`config.mk`:
```
export PLATFORM = asap7
export DESIGN_NAME = artemis_reset_seq
export DESIGN_NICKNAME = d
export VERILOG_FILES = /design/src/rtl/artemis_reset_pkg.sv /design/src/rtl/artemis_sync2.sv /design/src/rtl/artemis_reset_seq.sv
export SDC_FILE = /design/constraint.sdc
export NUM_CORES = 1
export LEC_CHECK = 0
export BUFFER_PORTS_ARGS = -buffer_cell BUFx4_ASAP7_75t_R
export CAP_MARGIN = 20
export CELL_PAD_IN_SITES_DETAIL_PLACEMENT = 0
export CELL_PAD_IN_SITES_GLOBAL_PLACEMENT = 1
export CORE_MARGIN = 1.2
export CORE_UTILIZATION = 43
export CORNER = WC
export CTS_CLUSTER_SIZE = 16
export DETAILED_ROUTE_END_ITERATION = 6
export GPL_ROUTABILITY_DRIVEN = 0
export PLACE_DENSITY_LB_ADDON = 0.2
export SLEW_MARGIN = 20
export SYNTH_ARGS = -nofsm -noshare
export SYNTH_HDL_FRONTEND = slang
export SYNTH_SLANG_ARGS = --single-unit
```
`constraint.sdc`:
```
# times in ps, capacitances in fF
create_clock -name clk -period 560 [get_ports clk]
set_clock_uncertainty 5 [all_clocks]
set_input_delay 28 -clock clk [delete_from_list [all_inputs] [get_ports clk]]
set_output_delay 28 -clock clk [all_outputs]
set_load 5 [all_outputs]
```
`src/rtl/artemis_reset_pkg.sv`:
```
// Shared types and constants for the Artemis clock-tree reset sequencer.
//   state_e  : FSM state encoding, also the value seen on the state port
//   STATE_W  : width of the state code
//   FAIL_W   : width of the saturating failure counter
//   sat_inc  : saturating increment used for the failure counter
package artemis_reset_pkg;

    localparam int unsigned STATE_W = 3;
    localparam int unsigned FAIL_W  = 8;

    typedef enum logic [STATE_W-1:0] {
        ST_PLL_RST      = 3'd0,
        ST_WAIT_LOCK    = 3'd1,
        ST_LOCK_STABLE  = 3'd2,
        ST_SYS_RST_HOLD = 3'd3,
        ST_RUN          = 3'd4
    } state_e;

    // Increment that holds at all-ones instead of wrapping.
    function automatic logic [FAIL_W-1:0] sat_inc(input logic [FAIL_W-1:0] v);
        return (v == '1) ? v : v + FAIL_W'(1);
    endfunction

endpackage

```
`src/rtl/artemis_sync2.sv`:
```
// Two-flop synchronizer for a single asynchronous level.
//   clk   : destination clock
//   rst_n : async active-low reset, clears both flops to 0
//   d     : asynchronous input
//   q     : synchronized output, two clk cycles of latency
module artemis_sync2 (
    input  logic clk,
    input  logic rst_n,
    input  logic d,
    output logic q
);

    logic meta;

    // First flop may go metastable; second gives it a cycle to resolve.
    always_ff @(posedge clk or negedge rst_n) begin
        if (!rst_n) begin
            meta <= 1'b0;
            q    <= 1'b0;
        end else begin
            meta <= d;
            q    <= meta;
        end
    end

endmodule

```
`src/rtl/artemis_reset_seq.sv`:
```
// Power-up and lock-supervision sequencer for the Artemis clock tree.
// Holds the PLL in reset, waits for lock, requires lock to stay stable,
// holds system reset a while longer, then raises ready. Lock timeouts and
// lock losses restart the PLL and are counted for debug.
//   clk        : free-running 100 MHz board clock
//   rst_n      : async active-low reset
//   pll_locked : PLL LOCKED, asynchronous to clk
//   sw_rst     : single-cycle request to restart the full sequence
//   pll_rst    : active-high PLL reset
//   sys_rst    : active-high system reset
//   ready      : high only in RUN
//   state      : current FSM state code
//   fail_count : timeouts plus lock losses, saturating
module artemis_reset_seq
    import artemis_reset_pkg::*;
#(
    parameter int unsigned PLL_RST_CYCLES      = 16,
    parameter int unsigned LOCK_TIMEOUT_CYCLES = 20000,
    parameter int unsigned LOCK_STABLE_CYCLES  = 1024,
    parameter int unsigned SYS_RST_CYCLES      = 256,
    parameter int unsigned CNT_W               = 16
) (
    input  logic               clk,
    input  logic               rst_n,
    input  logic               pll_locked,
    input  logic               sw_rst,
    output logic               pll_rst,
    output logic               sys_rst,
    output logic               ready,
    output logic [STATE_W-1:0] state,
    output logic [FAIL_W-1:0]  fail_count
);

    // Terminal counts: each timed state exits on the cycle its counter hits these.
    localparam logic [CNT_W-1:0] PLL_LAST     = CNT_W'(PLL_RST_CYCLES - 1);
    localparam logic [CNT_W-1:0] TIMEOUT_LAST = CNT_W'(LOCK_TIMEOUT_CYCLES - 1);
    localparam logic [CNT_W-1:0] STABLE_LAST  = CNT_W'(LOCK_STABLE_CYCLES - 1);
    localparam logic [CNT_W-1:0] SYS_LAST     = CNT_W'(SYS_RST_CYCLES - 1);

    logic              lock_s;
    state_e            state_q;
    state_e            state_d;
    logic [CNT_W-1:0]  cnt_q;
    logic [CNT_W-1:0]  cnt_d;
    logic [FAIL_W-1:0] fail_d;
    logic              pll_rst_d;
    logic              sys_rst_d;
    logic              ready_d;

    // Bring LOCKED into the clk domain; every decision below uses lock_s.
    artemis_sync2 u_lock_sync (
        .clk   (clk),
        .rst_n (rst_n),
        .d     (pll_locked),
        .q     (lock_s)
    );

    // State, counter, failure count and registered outputs.
    always_ff @(posedge clk or negedge rst_n) begin
        if (!rst_n) begin
            state_q    <= ST_PLL_RST;
            cnt_q      <= '0;
            fail_count <= '0;
            pll_rst    <= 1'b1;
            sys_rst    <= 1'b1;
            ready      <= 1'b0;
        end else begin
            state_q    <= state_d;
            cnt_q      <= cnt_d;
            fail_count <= fail_d;
            pll_rst    <= pll_rst_d;
            sys_rst    <= sys_rst_d;
            ready      <= ready_d;
        end
    end

    // Next state, counter and failure count; sw_rst overrides everything.
    always_comb begin
        state_d = state_q;
        cnt_d   = cnt_q;
        fail_d  = fail_count;

        if (sw_rst) begin
            state_d = ST_PLL_RST;
            cnt_d   = '0;
        end else begin
            unique case (state_q)
                ST_PLL_RST: begin
                    if (cnt_q == PLL_LAST) begin
                        state_d = ST_WAIT_LOCK;
                        cnt_d   = '0;
                    end else begin
                        cnt_d = cnt_q + CNT_W'(1);
                    end
                end
                ST_WAIT_LOCK: begin
                    if (lock_s) begin
                        state_d = ST_LOCK_STABLE;
                        cnt_d   = '0;
                    end else if (cnt_q == TIMEOUT_LAST) begin
                        state_d = ST_PLL_RST;
                        cnt_d   = '0;
                        fail_d  = sat_inc(fail_count);
                    end else begin
                        cnt_d = cnt_q + CNT_W'(1);
                    end
                end
                ST_LOCK_STABLE: begin
                    // A dropout here is treated as lock not yet settled, not a failure.
                    if (!lock_s) begin
                        state_d = ST_WAIT_LOCK;
                        cnt_d   = '0;
                    end else if (cnt_q == STABLE_LAST) begin
                        state_d = ST_SYS_RST_HOLD;
                        cnt_d   = '0;
                    end else begin
                        cnt_d = cnt_q + CNT_W'(1);
                    end
                end
                ST_SYS_RST_HOLD: begin
                    if (!lock_s) begin
                        state_d = ST_PLL_RST;
                        cnt_d   = '0;
                        fail_d  = sat_inc(fail_count);
                    end else if (cnt_q == SYS_LAST) begin
                        state_d = ST_RUN;
                        cnt_d   = '0;
                    end else begin
                        cnt_d = cnt_q + CNT_W'(1);
                    end
                end
                ST_RUN: begin
                    if (!lock_s) begin
                        state_d = ST_PLL_RST;
                        cnt_d   = '0;
                        fail_d  = sat_inc(fail_count);
                    end
                end
                default: begin
                    state_d = ST_PLL_RST;
                    cnt_d   = '0;
                end
            endcase
        end

        // Outputs follow the state being entered so they register alongside it.
        pll_rst_d = (state_d == ST_PLL_RST);
        sys_rst_d = (state_d != ST_RUN);
        ready_d   = (state_d == ST_RUN);
    end

    assign state = state_q;

endmodule
```
==> metrics.txt, run 1 <==
status=finished, final reports clean; Total Nets Final=249; Worst Hold Depth=3; most area-hungry cell type in the Yosys netlist=DFFASRHQNx1; Area Growth Syn to Fin=24.0%; post-synthesis simple-gate area fraction=0.290; Crit Path Class=flop to flop; Ys Warns=1; Slew Limit Fails=0; cell area after synthesis=25.8 um^2; die area=103 um^2; Netlist cell types=29; crit end category=flop; Die Y=10.1 um; Pleak=375 nW; Worst Path Max Fanout=6; fin crit share=0.949; post-route ant nets=0; Core Util, Final=0.552; clock transition at the registers of the reported paths=45 ps; initial drt markers=22; slew margin rel.=0.330; Syn Area/Cell=0.146 um^2; Worst-Skew Late Latency=74 ps; post-route DRC violation count=0; most common cell in the netlist=DFFASRHQNx1; worst path required time=630 ps; Least-Margin Pin Slew=214 ps; flops & latches, synth=31; drt wl/cell=1.58 um; Synth top area share=0.456; synthesized-area fraction occupied by adder cells=0; RSZ-0062 raised after global routing=no; Hold Slack=7.20 ps; Hold Crit Start=pll_locked; Rows=28; Final Cell Area=32.0 um^2; vias in the first global route=1889; First-pass DRT Iterations=4; Num CTS Buffers=5; worst r2r dst=cnt_q[9]; asr flop ratio synth=1.00; top cells by area, synth=DFFASRHQNx1 (46%), AND3x1 (4.1%), INVx1 (4.1%); share of layout cells above drive strength 1=0.333; CTS root buffer=BUFx2; clk buf depth=2; placed inst area=30.8 um^2; global-route total usage across every layer=0.0624; GR Overflow Total=0; CTS tree=built; Place WS=34.3 ps; total number of vias=1827; Port Buffer Count=17; Crit path largest cell delay=100 ps; Reg2Reg Depth=8; Period minus WS final=531 ps; commonest cells in the netlist=DFFASRHQNx1 (31), INVx1 (24), AND3x1 (12); Post-DP HPWL=366 um; pin count of the biggest net entering global routing=32; Core Region=58.0 um^2; kind of start point of the critical path=flop; Final Hold Vio Count=0; Slowest cell on crit path=DFFASRHQNx1; Resize count post-CTS=0; Hold WC Path Type=primary input to flop; FMAX=1880 MHz; final wirelength=476 um; Via density=6.05; WP data arrival=601 ps; R2R Setup Slk=29 ps; post-route setup slack=28.6 ps; reg2reg start=cnt_q[1]; Die X=10.1 um; post-synthesis sequential area ratio=0.456; largest family of logic cells by synthesized area=simple AND/OR/NAND/NOR gates; crit path cell chain=BUFx2 > OR4x2 > OR5x1 > AND4x1 > OR4x2 > BUFx2 > AND2x2 > AO221x1; pwr/cell area=2330 nW/um^2; ys flop type=DFFASRHQNx1; number of setup violations in the final report=0; Top Ports=18; H-tree depth=2; first-pass GRT wire length=822 um; Initial Utilization=0.445; ant diodes=0; Compound-Gate Fraction of Synth Area=0.123; Synth Instances=176; XOR/XNOR Fraction of Synth Area=0.0498; Max Cap Violations=0; clk sinks=31; Hold EP=u_lock_sync.meta; Worst VDD drop=0.792 mV
## sequential cells by signal, indices dropped and copies added (netlist names)
signal	count
ready	1
sys_rst	1
fail_count	8
cnt_q	16
u_lock_sync.meta	1
state	2
u_lock_sync.q	1
pll_rst	1
## worst max-delay path, delay by kind of cell (launching register included)
family	cells	cell delay, ps
AND/OR/NAND/NOR	5	292
AO/OA/AOI/OAI	1	45
flip-flops	1	100
buffers and inverters	2	89
## how the worst max path moves through the flow
stage | startpoint | depth (start not counted) | end | slack, ps
floorplan | cnt_q[1] | 9 | cnt_q[4] | -32
global placement | cnt_q[3] | 7 | cnt_q[14] | 41
detailed placement | cnt_q[1] | 8 | cnt_q[9] | 34
CTS | cnt_q[1] | 8 | cnt_q[6] | 30
global route | cnt_q[1] | 8 | cnt_q[9] | 15
finish | cnt_q[1] | 8 | cnt_q[9] | 29
## logic make-up after synthesis
group	count (synthesis)
and+or+nand+nor	75
DFF	31
AOI/OAI and AO/OA	27
xor gates and xnor gates	8
buffers and inverters	34
other	1
## layout by cell type, fill, tap and decap left out, types with 6 or more instances in the layout
cell type and count:
OR4x1 7, AND2x2 9, BUFx4 17, DFFASRHQNx1 31, OR3x1 9, BUFx2 32
NAND2x1 6, INVx1 24, NOR2x1 9, TIEHIx1 31, AND3x1 12, OAI21x1 9
## what timing repair did
action                    in CTS  in global routing
setup buffers                  0                  0
hold buffers                   6                  0
hold endpoints to repair      35                  0
## final cells by class
type                    count  area (um^2)
clock buffers               8        0.714
multi-input cells         110         11.9
repair buffers             42         3.56
flip-flops and latches     31         11.8
well taps                  56         1.63
inverters                  24         1.05
fillers                   323         26.0
tie cells                  31         1.36
## per-layer routing
metal	vias up	wire (um)	GRT usage	share of wire
M1	715	-	-	-
M2	1023	177	0.119	0.37
M3	72	261	0.145	0.55
M4	17	25	0.0153	0.053
M5	0	12	0.0205	0.025
M6	0	0	0	0
M7	-	0	0	0
## stage by stage
step | std cells | total power, mW | setup TNS [ps]
global route | 302 | 0.0777 | 0
floorplan | 206 | 0.0399 | -91.1
detailed placement | 288 | 0.0425 | 0
CTS | 302 | 0.0753 | 0
finish | 302 | 0.0744 | 0
global placement | 288 | 0.0423 | 0
## power by group
group | switching [mW] | internal, mW | total, mW
Sequential | 0.000646 | 0.0332 | 0.0339
Combinational | 0.00485 | 0.00291 | 0.00806
Clock | 0.0168 | 0.0156 | 0.0324
Total | 0.0223 | 0.0518 | 0.0744
Note: power is estimated with default switching activity, not from simulation.
==> run 2: changes to the inputs <==
--- a/config.mk
+++ b/config.mk
@@ -7,10 +7,10 @@
 export LEC_CHECK = 0
 export BUFFER_PORTS_ARGS = -buffer_cell BUFx4_ASAP7_75t_R
 export CAP_MARGIN = 20
-export CELL_PAD_IN_SITES_DETAIL_PLACEMENT = 0
-export CELL_PAD_IN_SITES_GLOBAL_PLACEMENT = 1
+export CELL_PAD_IN_SITES_DETAIL_PLACEMENT = 1
+export CELL_PAD_IN_SITES_GLOBAL_PLACEMENT = 2
 export CORE_MARGIN = 1.2
-export CORE_UTILIZATION = 43
+export CORE_UTILIZATION = 37
 export CORNER = WC
 export CTS_CLUSTER_SIZE = 16
 export DETAILED_ROUTE_END_ITERATION = 6
==> run 2 against run 1 <==
Clock-buffer cell count did not move. Routed wire length rose by 13%. First-iteration DRC count rose by 36%. Clock power barely moved. Power rose by 0.54%. Sequential share of layout area fell by 0.22 points. Utilization fell by 7.1 points. Critical path type unchanged. Largest cell class unchanged. Highest routed layer unchanged.
==> metrics.txt, run 2 (synthesis gave the netlist of run 1 again) <==
Area Growth Syn to Fin=24.8% (was 24.0%); number of setup violations in the final report=0 (unchanged); clock transition at the registers of the reported paths=45 ps (about the same); crit end category=flop (unchanged); Post-Layout Cell Count=307 (was 302); Slowest cell on crit path=DFFASRHQNx1 (unchanged); pwr/cell area=2330 nW/um^2 (about the same); # Post-CTS Setup Buffers=0 (unchanged); H-tree depth=2 (unchanged); worst path required time=626 ps (was 630 ps); Die X=10.7 um (was 10.1 um); Hold WC Path Type=primary input to flop (unchanged); Final Hold Vio Count=0 (unchanged); first-pass GRT wire length=866 um (was 822 um); Place WS=22.9 ps (was 34.3 ps); Worst-Skew Late Latency=76 ps (was 74 ps); Largest Register=cnt_q (unchanged); crit path cell chain=BUFx2 > OR4x2 > OR5x1 > AND4x1 > OR4x2 > BUFx2 > AND2x2 > AO221x1 (unchanged); Reg2Reg Depth=8 (unchanged); most frequent cells in the layout=BUFx2 (33), DFFASRHQNx1 (31), TIEHIx1 (31) (was BUFx2 (32), DFFASRHQNx1 (31), TIEHIx1 (31)); clk sinks=31 (unchanged); First-pass DRT Iterations=3 (was 4); reg2reg start=cnt_q[3] (was cnt_q[1]); Hold EP=state[0] (was u_lock_sync.meta); Port Buffer Count=17 (unchanged); share of layout cells above drive strength 1=0.336 (was 0.333); CTS tree=built (unchanged); Worst VDD drop=0.577 mV (was 0.792 mV); Slew Limit Fails=0 (unchanged); Hold Crit Start=sw_rst (was pll_locked); clk buf depth=2 (unchanged); global-route total usage across every layer=0.0595 (was 0.0624); post-route setup slack=18.0 ps (was 28.6 ps); Initial Utilization=0.385 (was 0.445); Crit path largest cell delay=101 ps (was 100 ps); leading cell type in the layout, fill and taps excluded=BUFx2 (unchanged); WP data arrival=608 ps (was 601 ps); total power of the final layout=74.8 uW (was 74.4 uW); Via density=6.07 (was 6.05); status=finished, final reports clean (unchanged); sum of negative setup slack=0 ps (unchanged); Rows=30 (was 28); Top Ports=18 (unchanged); Least-Margin Pin Slew=213 ps (was 214 ps); pin count of the biggest net entering global routing=32 (unchanged); post-route ant nets=0 (unchanged); Worst Hold Depth=4 (was 3); Core Region=66.9 um^2 (was 58.0 um^2); Crit Path Class=flop to flop (unchanged); slew margin rel.=0.333 (was 0.330); Final Cell Area=32.2 um^2 (was 32.0 um^2); ant diodes=0 (unchanged); Period minus WS final=542 ps (was 531 ps); total number of vias=1863 (was 1827); GR Overflow Total=0 (unchanged); vias in the first global route=1877 (was 1889); Max Cap Violations=0 (unchanged); Placed Cells=292 (was 288); CTS root buffer=BUFx2 (unchanged); Post-DP HPWL=402 um (was 366 um); die area=115 um^2 (was 103 um^2); R2R Setup Slk=18 ps (was 29 ps); RSZ-0062 raised after global routing=no (unchanged); initial drt markers=30 (was 22); worst r2r dst=cnt_q[9] (unchanged); post-route DRC violation count=0 (unchanged); Die Y=10.7 um (was 10.1 um); Num CTS Buffers=5 (unchanged); Hold Slack=12.2 ps (was 7.20 ps); Total Nets Final=250 (was 249); Pleak=376 nW (was 375 nW); placed inst area=30.9 um^2 (was 30.8 um^2); fin crit share=0.968 (was 0.949); Worst Path Max Fanout=7 (was 6); max reg flops=16 (unchanged); Core Util, Final=0.481 (was 0.552); kind of start point of the critical path=flop (unchanged); final wirelength=536 um (was 476 um); FMAX=1840 MHz (was 1880 MHz); drt wl/cell=1.75 um (was 1.58 um)
[run 2: how the worst max path moves through the flow]
stage               slack, ps     start  endpoint
global placement           25  cnt_q[3]  cnt_q[9]
floorplan                 -32  cnt_q[1]  cnt_q[4]
finish                     18  cnt_q[3]  cnt_q[9]
CTS                        17  cnt_q[3]  cnt_q[9]
detailed placement         23  cnt_q[3]  cnt_q[3]
global route                2  cnt_q[3]  cnt_q[9]
[run 2: power by group]
group / total [mW] / internal, mW / switching [mW]
registers: 0.0339 / 0.0332 / 0.000643
logic: 0.00827 / 0.00298 / 0.00499
clock network: 0.0326 / 0.0156 / 0.0170
[run 2: cell type report]
cell class,count,area (um^2)
tie,31,1.36
tap,60,1.75
clock buffer,8,0.714
sequential,31,11.8
multi-input combinational,110,11.9
fill,472,34.8
inverter,24,1.05
timing repair buffer,43,3.63
[run 2: repair_timing]
action	CTS	global route
resized for setup	0	0
hold buffers	6	1
endpoints found under the hold margin	35	1
[run 2: critical path: cells and delay by family (launching register included)]
kind / cells / cell delay (ps)
DFF: 1 / 101
and+or+nand+nor: 5 / 296
buffers and inverters: 2 / 91
AOI/OAI and AO/OA: 1 / 45
[run 2: routing by layer]
metal	track usage	wire, um	vias up
M1	-	-	717
M2	0.123	209	1050
M3	0.130	279	81
M4	0.0157	33	15
M5	0.0181	13	0
M6	0	0	0
M7	0	0	-
==> run 3: changes to the inputs <==
--- a/config.mk
+++ b/config.mk
@@ -5,15 +5,15 @@
 export SDC_FILE = /design/constraint.sdc
 export NUM_CORES = 1
 export LEC_CHECK = 0
-export BUFFER_PORTS_ARGS = -buffer_cell BUFx4_ASAP7_75t_R
 export CAP_MARGIN = 20
 export CELL_PAD_IN_SITES_DETAIL_PLACEMENT = 1
 export CELL_PAD_IN_SITES_GLOBAL_PLACEMENT = 2
 export CORE_MARGIN = 1.2
-export CORE_UTILIZATION = 37
+export CORE_UTILIZATION = 39
 export CORNER = WC
 export CTS_CLUSTER_SIZE = 16
 export DETAILED_ROUTE_END_ITERATION = 6
+export DONT_BUFFER_PORTS = 1
 export GPL_ROUTABILITY_DRIVEN = 0
 export PLACE_DENSITY_LB_ADDON = 0.2
 export SLEW_MARGIN = 20
==> run 3 against run 2 <==
Register-to-register slack improved by 6 ps. Clock power about the same. Hold slack got worse by 6.8 ps. Combinational power decreased by 8.9%. Sequential power about the same. Fmax increased by 1.1%. Worst setup slack improved by 5.7 ps. Critical endpoint is now cnt_q[14]. Largest cell class unchanged.
==> metrics.txt, run 3 (synthesis gave the netlist of run 1 again) <==
GR Overflow Total=0 (unchanged); Port Buffer Count=0 (was 17); Period minus WS final=536 ps (was 542 ps); Slew Limit Fails=0 (unchanged); number of setup violations in the final report=0 (unchanged); Pleak=334 nW (was 376 nW); total number of vias=1812 (was 1863); kind of start point of the critical path=flop (unchanged); fin crit share=0.958 (was 0.968); total power of the final layout=73.9 uW (was 74.8 uW); post-route DRC violation count=0 (unchanged); clk sinks=31 (unchanged); Hold WC Path Type=primary input to asynchronous set/reset pin (was primary input to flop); Die Y=10.5 um (was 10.7 um); Final Hold Vio Count=0 (unchanged); Placed Cells=276 (was 292); crit end category=flop (unchanged); ant diodes=0 (unchanged); initial drt markers=31 (was 30); RSZ-0062 raised after global routing=no (unchanged); CTS tree=built (unchanged); post-route ant nets=0 (unchanged); drt wl/cell=1.76 um (was 1.75 um); first-pass GRT wire length=870 um (was 866 um); worst path required time=603 ps (was 626 ps); area of the multi-input gates=11.9 um^2 (unchanged); Post-DP HPWL=391 um (was 402 um); vias in the first global route=1810 (was 1877); Via density=6.18 (was 6.07); Initial Utilization=0.409 (was 0.385); max reg flops=16 (unchanged); leading cell type in the layout, fill and taps excluded=BUFx2 (unchanged); fillers=445 (was 472); Top Ports=18 (unchanged); global-route total usage across every layer=0.0609 (was 0.0595); FMAX=1860 MHz (was 1840 MHz); Worst-Skew Late Latency=75 ps (was 76 ps); WP data arrival=580 ps (was 608 ps); Register Area=11.8 um^2 (unchanged); First-pass DRT Iterations=3 (unchanged); share of layout cells above drive strength 1=0.302 (was 0.336); # Post-CTS Setup Buffers=0 (unchanged); most frequent cells in the layout=BUFx2 (38), DFFASRHQNx1 (31), TIEHIx1 (31) (was BUFx2 (33), DFFASRHQNx1 (31), TIEHIx1 (31)); Total Nets Final=238 (was 250); CTS root buffer=BUFx2 (unchanged); sum of negative setup slack=0 ps (unchanged); Hold Slack=5.43 ps (was 12.2 ps); clk buf depth=2 (unchanged); H-tree depth=2 (unchanged); clock transition at the registers of the reported paths=44 ps (was 45 ps); Die X=10.5 um (was 10.7 um); Area Growth Syn to Fin=19.2% (was 24.8%); Num CTS Buffers=5 (unchanged); Least-Margin Pin Slew=219 ps (was 213 ps); pwr/cell area=2410 nW/um^2 (was 2330 nW/um^2); Max Cap Violations=0 (unchanged); Largest Register=cnt_q (unchanged); final wirelength=516 um (was 536 um); die area=111 um^2 (was 115 um^2); status=finished, final reports clean (unchanged); Worst Path Max Fanout=5 (was 7); pin count of the biggest net entering global routing=32 (unchanged); Rows=29 (was 30); Worst VDD drop=0.520 mV (was 0.577 mV); slew margin rel.=0.317 (was 0.333); Crit Path Class=flop to flop (unchanged); Core Region=63.0 um^2 (was 66.9 um^2); Post-Layout Cell Count=293 (was 307)
run 3: changes by cell type in the layout (fill, tap and decap cells not counted), sizes merged:
cell	change
BUF	-12
run 3: final timing paths:
path	startpoint	end	slack (ps)	cells past startpoint
max	cnt_q[1]	cnt_q[14]	24	7
min	rst_n	u_lock_sync.q	5	2
max reg2reg	cnt_q[1]	cnt_q[14]	24	7
min reg2reg	u_lock_sync.meta	u_lock_sync.q	67	1
max in group asynchronous	rst_n	sys_rst	445	2
min in group clk	sw_rst	state[0]	7	4
run 3: routing by layer:
metal / share of wire / wire length (um) / global-route usage
M7: 0 / 0 / 0
M6: 0 / 0 / 0
M5: 0.021 / 11 / 0.0152
M4: 0.054 / 28 / 0.0205
M3: 0.53 / 271 / 0.131
M2: 0.40 / 204 / 0.127
run 3: cell type report:
cell class                 count  area share
clock buffer                   8      0.0232
inverter                      24      0.0342
multi-input combinational    110       0.388
sequential                    31       0.382
tap                           58      0.0550
tie                           31      0.0441
timing repair buffer          31      0.0735
run 3: worst max-delay path: stages, from the launching register on:
cell         delay, ps
DFFASRHQNx1        100
OR5x1               97
OR4x1               84
OR3x1               56
BUFx2               42
OR4x1               69
NAND2x1             20
AND3x1              37
run 3: metrics by stage:
step / setup slack [ps] / util / cell area, um^2
2_1_floorplan: -32.3 / - / 27.1
3_3_place_gp: 31.2 / 0.466 / 29.4
3_5_place_dp: 26.8 / 0.466 / 29.4
4_1_cts: 24.4 / 0.488 / 30.7
5_1_grt: 8.95 / 0.488 / 30.7
6_report: 23.7 / 0.488 / 30.7
run 3: what timing repair did:
action	in CTS	in global routing
hold buffers	9	0
resized for setup	0	0
endpoints found under the hold margin	35	0
run 3: report_power, final:
group / total, mW / leakage, nW / internal (mW) / switching, mW
registers: 0.0339 / 65.8 / 0.0332 / 0.000645
clock network: 0.0325 / 10.8 / 0.0156 / 0.0168
logic: 0.00753 / 257 / 0.00240 / 0.00487
total: 0.0739 / 334 / 0.0512 / 0.0224
